<file path="config.mk">
export PLATFORM = ihp-sg13g2
export DESIGN_NAME = conv_sweep_scheduler_flat
export DESIGN_NICKNAME = d
export VERILOG_FILES = /design/src/rtl/conv_sweep_scheduler_if.sv /design/src/rtl/conv_sweep_scheduler.sv /design/src/flat_wrapper.sv
export SDC_FILE = /design/constraint.sdc
export NUM_CORES = 1
export LEC_CHECK = 0
export ABC_AREA = 1
export BUFFER_PORTS_ARGS = -buffer_cell sg13g2_buf_2
export CORE_ASPECT_RATIO = 0.8
export CORE_UTILIZATION = 45
export DETAILED_ROUTE_END_ITERATION = 10
export GPL_TIMING_DRIVEN = 0
export PLACE_DENSITY_LB_ADDON = 0.3
export SETUP_SLACK_MARGIN = 0.4
export SLEW_MARGIN = 15
export SYNTH_ARGS = -nofsm -noshare
export SYNTH_HDL_FRONTEND = slang
export SYNTH_SLANG_ARGS = --single-unit
export TNS_END_PERCENT = 5
</file>
<file path="constraint.sdc">
create_clock -name clk -period 2.8 [get_ports clk]
set_clock_uncertainty 0.05 [all_clocks]
set_input_delay 0.56 -clock clk [delete_from_list [all_inputs] [get_ports clk]]
set_output_delay 0.56 -clock clk [all_outputs]
set_load 0.01 [all_outputs]
</file>
<file path="src/rtl/conv_sweep_scheduler_if.sv">
// Job-descriptor channel into the convolution sweep scheduler.
// The master offers a descriptor and the scheduler takes it on valid && ready.
interface conv_sweep_cfg_if #(
    parameter int B_SHAPE = 32,
    parameter int B_PASS  = 8
);
    logic               cfg_valid;
    logic               cfg_ready;
    logic [1:0]         cfg_stride;
    logic [1:0]         cfg_pad;
    logic [B_SHAPE-1:0] cfg_wei_shape;
    logic [B_SHAPE-1:0] cfg_ftm_shape;
    logic [B_PASS-1:0]  cfg_n_pass;

    modport master (
        output cfg_valid, cfg_stride, cfg_pad, cfg_wei_shape, cfg_ftm_shape, cfg_n_pass,
        input  cfg_ready
    );

    modport slave (
        input  cfg_valid, cfg_stride, cfg_pad, cfg_wei_shape, cfg_ftm_shape, cfg_n_pass,
        output cfg_ready
    );
endinterface

</file>
<file path="src/rtl/conv_sweep_scheduler.sv">
// Accepts a conv job descriptor, validates it, starts the reader and counts sweeps
// (one rdr_tog transition per sweep) before draining the datapath and pulsing done.
module conv_sweep_scheduler #(
    parameter int B_SHAPE     = 32,
    parameter int N_CONV_UNIT = 8,
    parameter int B_PASS      = 8,
    parameter int DRAIN_CYC   = 4
) (
    input  logic               clk,
    input  logic               rstn,
    conv_sweep_cfg_if.slave    cfg,
    input  logic               abort,
    output logic               rdr_rstn,
    output logic               rdr_start,
    output logic [1:0]         rdr_stride,
    output logic [1:0]         rdr_pad,
    output logic [B_SHAPE-1:0] rdr_wei_shape,
    output logic [B_SHAPE-1:0] rdr_ftm_shape,
    input  logic               rdr_tog,
    output logic               busy,
    output logic               done,
    output logic               err,
    output logic [B_PASS-1:0]  pass_cnt
);

    localparam int CW_SH = $clog2(4 * N_CONV_UNIT);

    typedef enum logic [2:0] {
        IDLE, CHECK, START, RUN, DRAIN, DONE
    } state_t;

    state_t             state_q, state_d;
    logic [1:0]         stride_q, stride_d;
    logic [1:0]         pad_q, pad_d;
    logic [B_SHAPE-1:0] wei_q, wei_d;
    logic [B_SHAPE-1:0] ftm_q, ftm_d;
    logic [B_PASS-1:0]  n_pass_q, n_pass_d;
    logic [B_PASS-1:0]  pass_cnt_q, pass_cnt_d;
    logic               err_q, err_d;
    logic               tog_prev_q, tog_prev_d;
    logic [7:0]         drain_cnt_q, drain_cnt_d;

    // Shape fields widened to 12 bits so h/w + 2*pad cannot overflow.
    logic [11:0] c_wei, h_wei, w_wei, h_lim, w_lim;
    logic        cfg_bad;
    logic [B_PASS-1:0] pass_inc;

    always_comb begin
        c_wei   = wei_q[31:20];
        h_wei   = {2'b00, wei_q[19:10]};
        w_wei   = {2'b00, wei_q[9:0]};
        h_lim   = {2'b00, ftm_q[19:10]} + {9'd0, pad_q, 1'b0};
        w_lim   = {2'b00, ftm_q[9:0]}   + {9'd0, pad_q, 1'b0};
        cfg_bad = (stride_q == 2'd0) || (n_pass_q == '0) ||
                  (h_wei == 12'd0) || (w_wei == 12'd0) ||
                  ((c_wei >> CW_SH) == 12'd0) ||
                  (h_wei > h_lim) || (w_wei > w_lim);
        pass_inc = (pass_cnt_q == '1) ? pass_cnt_q : pass_cnt_q + B_PASS'(1);
    end

    always_comb begin
        state_d     = state_q;
        stride_d    = stride_q;
        pad_d       = pad_q;
        wei_d       = wei_q;
        ftm_d       = ftm_q;
        n_pass_d    = n_pass_q;
        pass_cnt_d  = pass_cnt_q;
        err_d       = err_q;
        tog_prev_d  = tog_prev_q;
        drain_cnt_d = drain_cnt_q;
        case (state_q)
            IDLE: begin
                if (cfg.cfg_valid) begin
                    stride_d   = cfg.cfg_stride;
                    pad_d      = cfg.cfg_pad;
                    wei_d      = cfg.cfg_wei_shape;
                    ftm_d      = cfg.cfg_ftm_shape;
                    n_pass_d   = cfg.cfg_n_pass;
                    pass_cnt_d = '0;
                    err_d      = 1'b0;
                    state_d    = CHECK;
                end
            end
            CHECK: begin
                if (abort) begin
                    state_d = IDLE;
                end else if (cfg_bad) begin
                    err_d   = 1'b1;
                    state_d = DONE;
                end else begin
                    state_d = START;
                end
            end
            START: begin
                tog_prev_d = 1'b0;
                state_d    = abort ? IDLE : RUN;
            end
            RUN: begin
                // Abort outranks a sweep edge in the same cycle, count included.
                if (abort) begin
                    state_d = IDLE;
                end else if (rdr_tog != tog_prev_q) begin
                    tog_prev_d = rdr_tog;
                    pass_cnt_d = pass_inc;
                    if (pass_inc == n_pass_q) begin
                        drain_cnt_d = 8'd0;
                        state_d     = DRAIN;
                    end
                end
            end
            DRAIN: begin
                if (abort) begin
                    state_d = IDLE;
                end else if (drain_cnt_q == 8'(DRAIN_CYC - 1)) begin
                    state_d = DONE;
                end else begin
                    drain_cnt_d = drain_cnt_q + 8'd1;
                end
            end
            DONE:    state_d = IDLE;
            default: state_d = IDLE;
        endcase
    end

    always_ff @(posedge clk) begin
        if (!rstn) begin
            state_q     <= IDLE;
            stride_q    <= '0;
            pad_q       <= '0;
            wei_q       <= '0;
            ftm_q       <= '0;
            n_pass_q    <= '0;
            pass_cnt_q  <= '0;
            err_q       <= 1'b0;
            tog_prev_q  <= 1'b0;
            drain_cnt_q <= '0;
        end else begin
            state_q     <= state_d;
            stride_q    <= stride_d;
            pad_q       <= pad_d;
            wei_q       <= wei_d;
            ftm_q       <= ftm_d;
            n_pass_q    <= n_pass_d;
            pass_cnt_q  <= pass_cnt_d;
            err_q       <= err_d;
            tog_prev_q  <= tog_prev_d;
            drain_cnt_q <= drain_cnt_d;
        end
    end

    assign cfg.cfg_ready = (state_q == IDLE);
    assign rdr_rstn      = rstn && ((state_q == START) || (state_q == RUN) || (state_q == DRAIN));
    assign rdr_start     = (state_q == START);
    assign rdr_stride    = stride_q;
    assign rdr_pad       = pad_q;
    assign rdr_wei_shape = wei_q;
    assign rdr_ftm_shape = ftm_q;
    assign busy          = (state_q != IDLE);
    assign done          = (state_q == DONE);
    assign err           = err_q;
    assign pass_cnt      = pass_cnt_q;

endmodule

</file>
<file path="src/flat_wrapper.sv">
// flat-port wrapper written by rule: the top's interface ports become plain ports
module conv_sweep_scheduler_flat 
#(
    parameter int B_SHAPE     = 32,
    parameter int N_CONV_UNIT = 8,
    parameter int B_PASS      = 8,
    parameter int DRAIN_CYC   = 4
)
  (clk, rstn, abort, rdr_rstn, rdr_start, rdr_stride, rdr_pad, rdr_wei_shape, rdr_ftm_shape, rdr_tog, busy, done, err, pass_cnt, cfg_cfg_valid, cfg_cfg_stride, cfg_cfg_pad, cfg_cfg_wei_shape, cfg_cfg_ftm_shape, cfg_cfg_n_pass, cfg_cfg_ready);
  conv_sweep_cfg_if #(.B_SHAPE(B_SHAPE), .B_PASS(B_PASS)) cfg_i ();
  input  logic clk;
  input  logic rstn;
  input  logic abort;
  output logic rdr_rstn;
  output logic rdr_start;
  output logic [1:0] rdr_stride;
  output logic [1:0] rdr_pad;
  output logic [B_SHAPE-1:0] rdr_wei_shape;
  output logic [B_SHAPE-1:0] rdr_ftm_shape;
  input  logic rdr_tog;
  output logic busy;
  output logic done;
  output logic err;
  output logic [B_PASS-1:0] pass_cnt;
  input wire logic [$bits(cfg_i.cfg_valid)-1:0] cfg_cfg_valid;
  input wire logic [$bits(cfg_i.cfg_stride)-1:0] cfg_cfg_stride;
  input wire logic [$bits(cfg_i.cfg_pad)-1:0] cfg_cfg_pad;
  input wire logic [$bits(cfg_i.cfg_wei_shape)-1:0] cfg_cfg_wei_shape;
  input wire logic [$bits(cfg_i.cfg_ftm_shape)-1:0] cfg_cfg_ftm_shape;
  input wire logic [$bits(cfg_i.cfg_n_pass)-1:0] cfg_cfg_n_pass;
  output wire logic [$bits(cfg_i.cfg_ready)-1:0] cfg_cfg_ready;
  assign cfg_i.cfg_valid = cfg_cfg_valid;
  assign cfg_i.cfg_stride = cfg_cfg_stride;
  assign cfg_i.cfg_pad = cfg_cfg_pad;
  assign cfg_i.cfg_wei_shape = cfg_cfg_wei_shape;
  assign cfg_i.cfg_ftm_shape = cfg_cfg_ftm_shape;
  assign cfg_i.cfg_n_pass = cfg_cfg_n_pass;
  assign cfg_cfg_ready = cfg_i.cfg_ready;
  conv_sweep_scheduler #(.B_SHAPE(B_SHAPE), .N_CONV_UNIT(N_CONV_UNIT), .B_PASS(B_PASS), .DRAIN_CYC(DRAIN_CYC)) u_core (.clk(clk), .rstn(rstn), .cfg(cfg_i), .abort(abort), .rdr_rstn(rdr_rstn), .rdr_start(rdr_start), .rdr_stride(rdr_stride), .rdr_pad(rdr_pad), .rdr_wei_shape(rdr_wei_shape), .rdr_ftm_shape(rdr_ftm_shape), .rdr_tog(rdr_tog), .busy(busy), .done(done), .err(err), .pass_cnt(pass_cnt));
endmodule
</file>
==> impl_metrics.json, run 1 <==
{
  "placed_area_sq_um": 11600,
  "period_minus_slack_ps": 2180,
  "grt_use_total": 0.0925,
  "slowest_stage": "dfrbpq_1",
  "worst-endpoint-arrival_ps": 2310,
  "vias": 4900,
  "relSlewSlack": 0.896,
  "area_delta_synth_final_pct": 35.1,
  "routedWlPerCell_um": 22.9,
  "die_w_um": 195,
  "dr.pass1.iters": 4,
  "ys.flop_type": "dfrbpq_1",
  "nNetsFinal": 1032,
  "yosys_warnings": 1,
  "numPortBuffers": 161,
  "worst-path-stages": 17,
  "critPathTopFamily": "simple AND/OR/NAND/NOR gates",
  "top_usage_layer": "Metal2",
  "synth_top_area_frac": 0.513,
  "cts-hold-fix-buffers": 0,
  "cts_buffer_depth": 2,
  "path_clk_slew_ps": 30,
  "drtIter0Drc": 241,
  "drive_gt1_frac": 0.198,
  "slowest_delay_ps": 230,
  "path_cells": "nand2_2 -> inv_4 -> nand2_2 -> nor2_2 -> nand4_1 -> inv_2 -> nand2_2 -> o21ai_1 -> xnor2_1 -> nand2_1 -> nor3_2 -> nand4_1 -> nand2_2 -> nand2_2 -> o21ai_1 -> buf_1 -> nor3_1",
  "cap_violations": 0,
  "min_path_type": "register to register",
  "worstSetupEndpointType": "register",
  "cts-buffers-inserted": 17,
  "die_area_sq_um": 31900,
  "fmax_ghz": 0.458,
  "ys_seq_area_frac": 0.513,
  "gp_congestion": 0.565,
  "final_util": 0.628,
  "status": "complete, but fails checks",
  "yosysUniqueCellTypes": 26,
  "critPathKind": "register to register",
  "critPathBufInv": 3,
  "antenna_found_initial": 0,
  "pin_count": 163,
  "drc": 0,
  "use_metal3": 0.160,
  "whs_ps": 235,
  "crit_top_cell": "nand2_2",
  "cts_tree": "built",
  "fin_ws_ps": 616,
  "slew_viol_final": 0,
  "drt-total-wl_mm": 22.1,
  "violations": "fanout limit",
  "clk_latency_ps": 300,
  "initial_utilization": 0.465,
  "diodes": 0,
  "drv_fanout": 1,
  "yosys-top-cells-area": "dfrbpq_1, a21oi_1, o21ai_1",
  "syn_area_per_cell_sq_um": 14.5,
  "worst_ep_required_time_ps": 2930,
  "startpoint_type": "register",
  "die_y_um": 163,
  "hold_viol": 0,
  "via_per_inst": 5.08,
  "tightest_slew_ps": 260,
  "grt_pass1_vias": 5010,
  "htree_num_levels": 4,
  "ys_ff_latch": 97,
  "setup_tns_ps": 0,
  "globalRouteOverflowTotal": 0,
  "setup_viol": 0,
  "p_leak_uw": 0.530,
  "use_metal2": 0.216,
  "irDropWorstVdd_uv": 5930,
  "synthCells": 640,
  "grt_pass1_wl_mm": 33.4,
  "syn_area_sq_um": 9270,
  "nFillCells": 1089,
  "fin_crit_sh": 0.780,
  "grt_max_degree": 17,
  "pre_cts_ws_ps": 577,
  "yosysTopAreaCell": "dfrbpq_1",
  "core_area_sq_um": 19900,
  "power_density_nw_per_um2": 430,
  "nWellTaps": 0,
  "antenna_left": 0,
  "clock_sinks": 97,
  "cts-root-buf": "buf_8",
  "min_path_cells": 2,
  "cp_max_fo": 7,
  "r2r_cells": 17,
  "grt_use_metal4": 0,
  "rows": 33,
  "dp_hpwl_mm": 18.1,
  "stdcell_area_sq_um": 12500,
  "rsz0062_at_grt": "yes"
}
## worst register-to-register path, delay by kind of cell, from the launching register on
kind                   cells  stage delay [ps]
AO/OA/AOI/OAI              2              310
XOR/XNOR                   1              120
buffers and inverters      3              220
flip-flops                 1              230
AND/OR/NAND/NOR           11             1110
## timing repair
action | in CTS | in global routing
endpoints found under the setup margin | 0 | 4
setup buffers | 0 | 7
resized for setup | 0 | 0
## cells in the final DEF, fill, tap and decap left out, types with 8 or more instances in the layout
| master | n |
|---|---|
| nand4_1 | 8 |
| buf_2 | 161 |
| buf_1 | 61 |
| nand2_1 | 88 |
| inv_1 | 120 |
| nand2b_1 | 11 |
| buf_16 | 17 |
| nor2_1 | 31 |
| tiehi | 97 |
| o21ai_1 | 87 |
| xnor2_1 | 19 |
| nor3_1 | 14 |
| dfrbpq_1 | 97 |
| a21oi_1 | 101 |
| nand3_1 | 12 |
## metrics by stage
| stage | total power [uW] | std cells |
|---|---|---|
| after floorplan | 3420 | 736 |
| after global placement | 4020 | 897 |
| after detailed placement | 4100 | 925 |
| after CTS | 5420 | 957 |
| after global routing | 5680 | 964 |
| final | 5390 | 964 |
## cell families (layout without fill, tap and decap cells)
group / Yosys count / after routing / share of synthesized area
xor+xnor: 22 / 22 / 0.0344
simple gates: 186 / 186 / 0.165
flops: 97 / 97 / 0.513
other cells: 1 / 97 / 0.000783
compound gates: 198 / 198 / 0.196
buf+inv: 136 / 364 / 0.0904
## sequential cells by signal (all words and copies together) (netlist names)
name	count
u_core.state_q	3
u_core.drain_cnt_q	8
u_core.rdr_pad	2
u_core.rdr_wei_shape	32
u_core.rdr_stride	2
u_core.pass_cnt	8
u_core.err	1
u_core.tog_prev_q	1
u_core.rdr_ftm_shape	32
u_core.n_pass_q	8
## path summary, 6_finish.rpt
| path | start | endpoint | slack (ps) |
|---|---|---|---|
| worst min register to register | u_core.rdr_wei_shape[21] | u_core.rdr_wei_shape[21] | 240 |
| worst min-delay path | u_core.rdr_wei_shape[21] | u_core.rdr_wei_shape[21] | 240 |
| worst max-delay path | u_core.pass_cnt[0] | u_core.drain_cnt_q[5] | 620 |
| worst max register to register | u_core.pass_cnt[0] | u_core.drain_cnt_q[5] | 620 |
## where the power goes
part	switching, uW	internal [uW]
clock network	435	871
logic	900	582
registers	194	2410
total	1530	3860
## synth_stat cells (8+ instances only)
cell type    n
nand2b_1    11
nand3_1     12
nand4_1      8
a21oi_1    101
o21ai_1     87
xnor2_1     19
nor2_1      31
buf_1       27
dfrbpq_1    97
inv_1      105
nand2_1     88
nor3_1      14
## per-layer routing
layer / vias up / wire length (um) / share of wire
Metal5: - / 0 / 0
Metal4: 0 / 312 / 0.014
Metal3: 68 / 10800 / 0.49
Metal2: 2121 / 10900 / 0.50
Metal1: 2711 / - / -
## layout make-up
cell class | instances | area [sq um] | area share
timing repair buffer | 196 | 1720 | 0.138
buffer | 28 | 241 | 0.0193
inverter | 108 | 597 | 0.0477
tie | 97 | 704 | 0.0562
clock buffer | 17 | 749 | 0.0599
multi-input combinational | 406 | 3670 | 0.293
clock inverter | 15 | 81.6 | 0.00652
sequential | 97 | 4750 | 0.380
Power figures use the tool's default switching activity.
==> run 2, diff against run 1 <==
==> constraint.sdc (replaced) <==
create_clock -name clk -period 2.1 [get_ports clk]
set_clock_uncertainty 0.05 [all_clocks]
set_input_delay 0.42 -clock clk [delete_from_list [all_inputs] [get_ports clk]]
set_output_delay 0.42 -clock clk [all_outputs]
set_load 0.01 [all_outputs]
==> impl_metrics.json, run 2 (synthesis results as in run 1) <==
{
  "status": "complete, but fails checks",
  "violations": "fanout limit",
  "die_y_um": 163,
  "area_delta_synth_final_pct": 38.5,
  "tightest_slew_ps": 256,
  "rows": 33,
  "startpoint_type": "register",
  "rsz0062_at_grt": "yes",
  "worstSetupEndpointType": "register",
  "clock_sinks": 97,
  "final_common_cell": "buf_2",
  "cts-buffers-inserted": 17,
  "slowest_delay_ps": 190,
  "period_minus_slack_ps": 1960,
  "fin_crit_sh": 0.935,
  "seq_area_sq_um": 4760,
  "die_w_um": 195,
  "drtIter0Drc": 300,
  "nWellTaps": 0,
  "worst-endpoint-arrival_ps": 2100,
  "slew_viol_final": 0,
  "min_path_type": "register to register",
  "antenna_found_initial": 0,
  "crit_top_cell": "nand2_2",
  "cp_max_fo": 7,
  "vias": 4999,
  "cts-hold-fix-buffers": 0,
  "gp_congestion": 0.572,
  "pre_cts_ws_ps": -155,
  "numPortBuffers": 161,
  "grt_use_total": 0.0959,
  "drv_fanout": 1,
  "core_area_sq_um": 19900,
  "grt_max_degree": 17,
  "drt-total-wl_mm": 22.8,
  "dr.pass1.iters": 5,
  "path_clk_slew_ps": 30,
  "grt_pass1_vias": 5239,
  "p_leak_uw": 0.514,
  "htree_num_levels": 4,
  "globalRouteOverflowTotal": 0,
  "power_density_nw_per_um2": 572,
  "grt_pass1_wl_mm": 34.4,
  "slowest_stage": "dfrbpq_2",
  "cts_buffer_depth": 2,
  "cap_violations": 0,
  "drive_gt1_frac": 0.242,
  "path_cells": "nand2_2 -> inv_4 -> nand2_2 -> nor2_2 -> nand4_1 -> buf_1 -> buf_1 -> buf_1 -> nand2_2 -> o21ai_1 -> a21o_1 -> nor3_2 -> nand4_1 -> nand2_2 -> nand2_2 -> o21ai_1 -> buf_2 -> nor3_1",
  "fmax_ghz": 0.509,
  "pin_count": 163,
  "drc": 0,
  "initial_utilization": 0.465,
  "via_per_inst": 5.07,
  "routedWlPerCell_um": 23.1,
  "cts-root-buf": "buf_8",
  "worst_ep_required_time_ps": 2240,
  "hold_viol": 0,
  "nFillCells": 1080,
  "fin_ws_ps": 137,
  "cts_tree": "built",
  "antenna_left": 0,
  "nNetsFinal": 1054,
  "mostFrequentLayoutCells": "buf_2, inv_1, a21oi_1, tiehi, dfrbpq_1",
  "multiInputGateArea_sq_um": 3790,
  "setup_viol": 0,
  "dp_hpwl_mm": 18.2,
  "critPathKind": "register to register",
  "relSlewSlack": 0.898,
  "clk_latency_ps": 300,
  "die_area_sq_um": 31900,
  "diodes": 0,
  "irDropWorstVdd_uv": 13900,
  "whs_ps": 234
}
[run 2: power by group]
group	total (uW)	internal [uW]	switching (uW)
registers	3480	3220	260
logic	2110	842	1270
clock network	1750	1160	588
total	7340	5220	2120
[run 2: final timing paths]
check / start / end / slack [ps] / cells after the start
worst max-delay path: u_core.pass_cnt[0] / u_core.drain_cnt_q[1] / 140 / 18
worst min-delay path: u_core.rdr_wei_shape[24] / u_core.rdr_wei_shape[24] / 230 / 2
worst max register to register: u_core.pass_cnt[0] / u_core.drain_cnt_q[1] / 140 / 18
worst min register to register: u_core.rdr_wei_shape[24] / u_core.rdr_wei_shape[24] / 230 / 2
[run 2: stage by stage]
step	std cells	utilization	setup TNS [ps]	power (uW)	instance area [sq um]
2_1_floorplan	736	-	0	4570	9970
3_3_place_gp	897	0.573	-173	5360	11400
6_report	986	0.644	0	7340	12800
3_5_place_dp	925	0.583	-302	5470	11600
5_1_grt	986	0.644	-335	7750	12800
4_1_cts	984	0.638	0	7300	12700
[run 2: area by class of cell]
| class | count | share of cell area |
|---|---|---|
| Inverter | 108 | 0.0466 |
| Timing Repair Buffer | 218 | 0.149 |
| Multi-Input combinational cell | 406 | 0.295 |
| Tie cell | 97 | 0.0548 |
| Clock inverter | 15 | 0.00636 |
| Clock buffer | 17 | 0.0583 |
| Sequential cell | 97 | 0.371 |
| Buffer | 28 | 0.0189 |
[run 2: layer usage]
metal,wire length (um),track usage,up-vias
Metal2,11200,0.221,2156
Metal1,-,-,2759
Metal3,11000,0.165,84
Metal4,681,0.00428,0
Metal5,0,0,-
[run 2: critical path, delay by kind of cell (launching register included)]
kind                   cells  cell delay [ps]
buffers and inverters      5              420
and+or+nand+nor           10              850
DFF                        1              190
AOI/OAI and AO/OA          3              340
[run 2: timing repair]
item                       CTS  global route
setup endpoints to repair   69            91
pin swaps                   11            15
gates cloned                 0             0
setup buffers               27             2
resized for setup           16            31
==> run 3, diff against run 2 <==
--- a/config.mk
+++ b/config.mk
@@ -12,7 +12,7 @@
 export DETAILED_ROUTE_END_ITERATION = 10
 export GPL_TIMING_DRIVEN = 0
 export PLACE_DENSITY_LB_ADDON = 0.3
-export SETUP_SLACK_MARGIN = 0.4
+export SETUP_SLACK_MARGIN = 0.5
 export SLEW_MARGIN = 15
 export SYNTH_ARGS = -nofsm -noshare
 export SYNTH_HDL_FRONTEND = slang
==> constraint.sdc (replaced) <==
create_clock -name clk -period 2.1 [get_ports clk]
set_clock_uncertainty 0.05 [all_clocks]
set_input_delay 0.42 -clock clk [delete_from_list [all_inputs] [get_ports clk]]
set_output_delay 0.42 -clock clk [all_outputs]
set_load 0.005 [all_outputs]
==> impl_metrics.json, run 3 (synthesis results as in run 1) <==
{
  "routedWlPerCell_um": 23.0,
  "wl_metal2_mm": 11.3,
  "gp_congestion": 0.566,
  "status": "complete, but fails checks",
  "dr.pass1.iters": 4,
  "critPathKind": "register to register",
  "htree_num_levels": 4,
  "worstSetupEndpointType": "register",
  "p_leak_uw": 0.511,
  "antenna_left": 0,
  "dp_hpwl_mm": 18.2,
  "startpoint_type": "register",
  "crit_top_cell": "buf_1",
  "rows": 33,
  "rsz0062_at_grt": "yes",
  "wl_metal3_mm": 10.9,
  "min_path_type": "register to register",
  "path_clk_slew_ps": 30,
  "power_density_nw_per_um2": 558,
  "grt_max_degree": 17,
  "r2r_cells": 22,
  "slew_viol_final": 0,
  "clk_latency_ps": 300,
  "grt_pass1_vias": 5222,
  "cap_violations": 0,
  "clock_sinks": 97,
  "cts-hold-fix-buffers": 0,
  "mostFrequentLayoutCells": "buf_2, inv_1, tiehi, a21oi_1, buf_1",
  "placed_area_sq_um": 11600,
  "fmax_ghz": 0.518,
  "grt_use_total": 0.0967,
  "place_inst": 925,
  "min_path_cells": 2,
  "die_w_um": 195,
  "path_cells": "nand2_2 -> inv_4 -> nand2_2 -> nor2_2 -> nand4_1 -> inv_2 -> nand2_2 -> o21ai_1 -> buf_1 -> buf_1 -> buf_1 -> buf_1 -> buf_1 -> buf_1 -> buf_1 -> buf_1 -> buf_2 -> buf_1 -> buf_2 -> buf_1 -> nand2_2 -> a21oi_2",
  "cts_tree": "built",
  "worst-endpoint-arrival_ps": 2050,
  "worst_ep_required_time_ps": 2220,
  "die_y_um": 163,
  "final_common_cell": "buf_2",
  "drt-total-wl_mm": 23.1,
  "pre_cts_ws_ps": -189,
  "fin_ws_ps": 170,
  "initial_utilization": 0.465,
  "stdcell_area_sq_um": 12900,
  "numPortBuffers": 161,
  "antenna_found_initial": 0,
  "slowest_delay_ps": 180,
  "drive_gt1_frac": 0.229,
  "nNetsFinal": 1073,
  "cts-root-buf": "buf_8",
  "diodes": 0,
  "period_minus_slack_ps": 1930,
  "nFillCells": 1065,
  "hold_viol": 0,
  "total_power_uw": 7230,
  "final_util": 0.649,
  "relSlewSlack": 0.895,
  "tightest_slew_ps": 264,
  "vias": 5200,
  "grt_pass1_wl_mm": 34.8,
  "slowest_stage": "dfrbpq_2",
  "drtIter0Drc": 299,
  "violations": "fanout limit",
  "routed.top_layer": "Metal5",
  "die_area_sq_um": 31900,
  "wl_metal4_um": 844,
  "globalRouteOverflowTotal": 0,
  "stdcell_count": 1005,
  "setup_viol": 0,
  "nWellTaps": 0,
  "cts_buffer_depth": 2,
  "irDropWorstVdd_uv": 6600,
  "core_area_sq_um": 19900,
  "cp_max_fo": 4,
  "pin_count": 163,
  "drv_fanout": 1,
  "cts-buffers-inserted": 17,
  "drc": 0,
  "area_delta_synth_final_pct": 39.6,
  "fin_crit_sh": 0.919,
  "via_per_inst": 5.17
}
==> run 3: cell types whose count changed in the layout (fill, tap and decap cells not counted), moves of 3 or more <==
cell | previous run | this run
nand2_2 | 22 | 19
nand2_1 | 71 | 74
buf_4 | 3 | 0
a21oi_1 | 100 | 96
a21oi_2 | 1 | 5
buf_2 | 173 | 169
buf_1 | 69 | 95
==> run 3: final cells by class <==
type | instances | area (sq um) | area share
sequential | 97 | 4760 | 0.368
clock buffer | 17 | 749 | 0.0579
buffer | 28 | 241 | 0.0186
timing repair buffer | 237 | 2030 | 0.157
inverter | 108 | 597 | 0.0461
multi-input combinational | 406 | 3780 | 0.292
clock inverter | 15 | 81.6 | 0.00631
tie | 97 | 704 | 0.0544
==> run 3: per-stage QoR <==
step	TNS [ps]	hold WS [ps]
finish	0	235
global route	0	245
CTS	0	237
detailed placement	-397	228
global placement	-254	226
floorplan	0	215
==> run 3: critical path, delay by kind of cell (launching register included) <==
kind,cells,cell delay (ps)
AOI/OAI and AO/OA,2,160
buffers and inverters,14,950
DFF,1,180
and+or+nand+nor,6,450
==> run 3: layer usage <==
layer | up-vias | track usage
Metal1 | 2794 | -
Metal2 | 2246 | 0.228
Metal3 | 158 | 0.165
Metal4 | 2 | 0.00114
Metal5 | - | 0
==> run 3: final timing paths <==
check                                start                  endpoint  slack (ps)
setup / recovery        u_core.pass_cnt[1]        u_core.pass_cnt[1]         170
hold / removal    u_core.rdr_ftm_shape[27]  u_core.rdr_ftm_shape[27]         230
setup reg to reg        u_core.pass_cnt[1]        u_core.pass_cnt[1]         170
hold reg to reg   u_core.rdr_ftm_shape[27]  u_core.rdr_ftm_shape[27]         230
==> run 3: what timing repair did <==
| item | CTS | global route |
|---|---|---|
| setup buffers | 38 | 10 |
| endpoints found under the setup margin | 74 | 87 |
| gates cloned | 0 | 0 |
| pin swaps | 14 | 11 |
| hold endpoints to repair | 0 | 0 |
| resized for setup | 20 | 15 |
==> run 3: report_power, final <==
| group | internal (uW) | switching [uW] | total, uW |
|---|---|---|---|
| Combinational | 824 | 1190 | 2010 |
| Clock | 1160 | 581 | 1740 |
| Sequential | 3220 | 258 | 3480 |
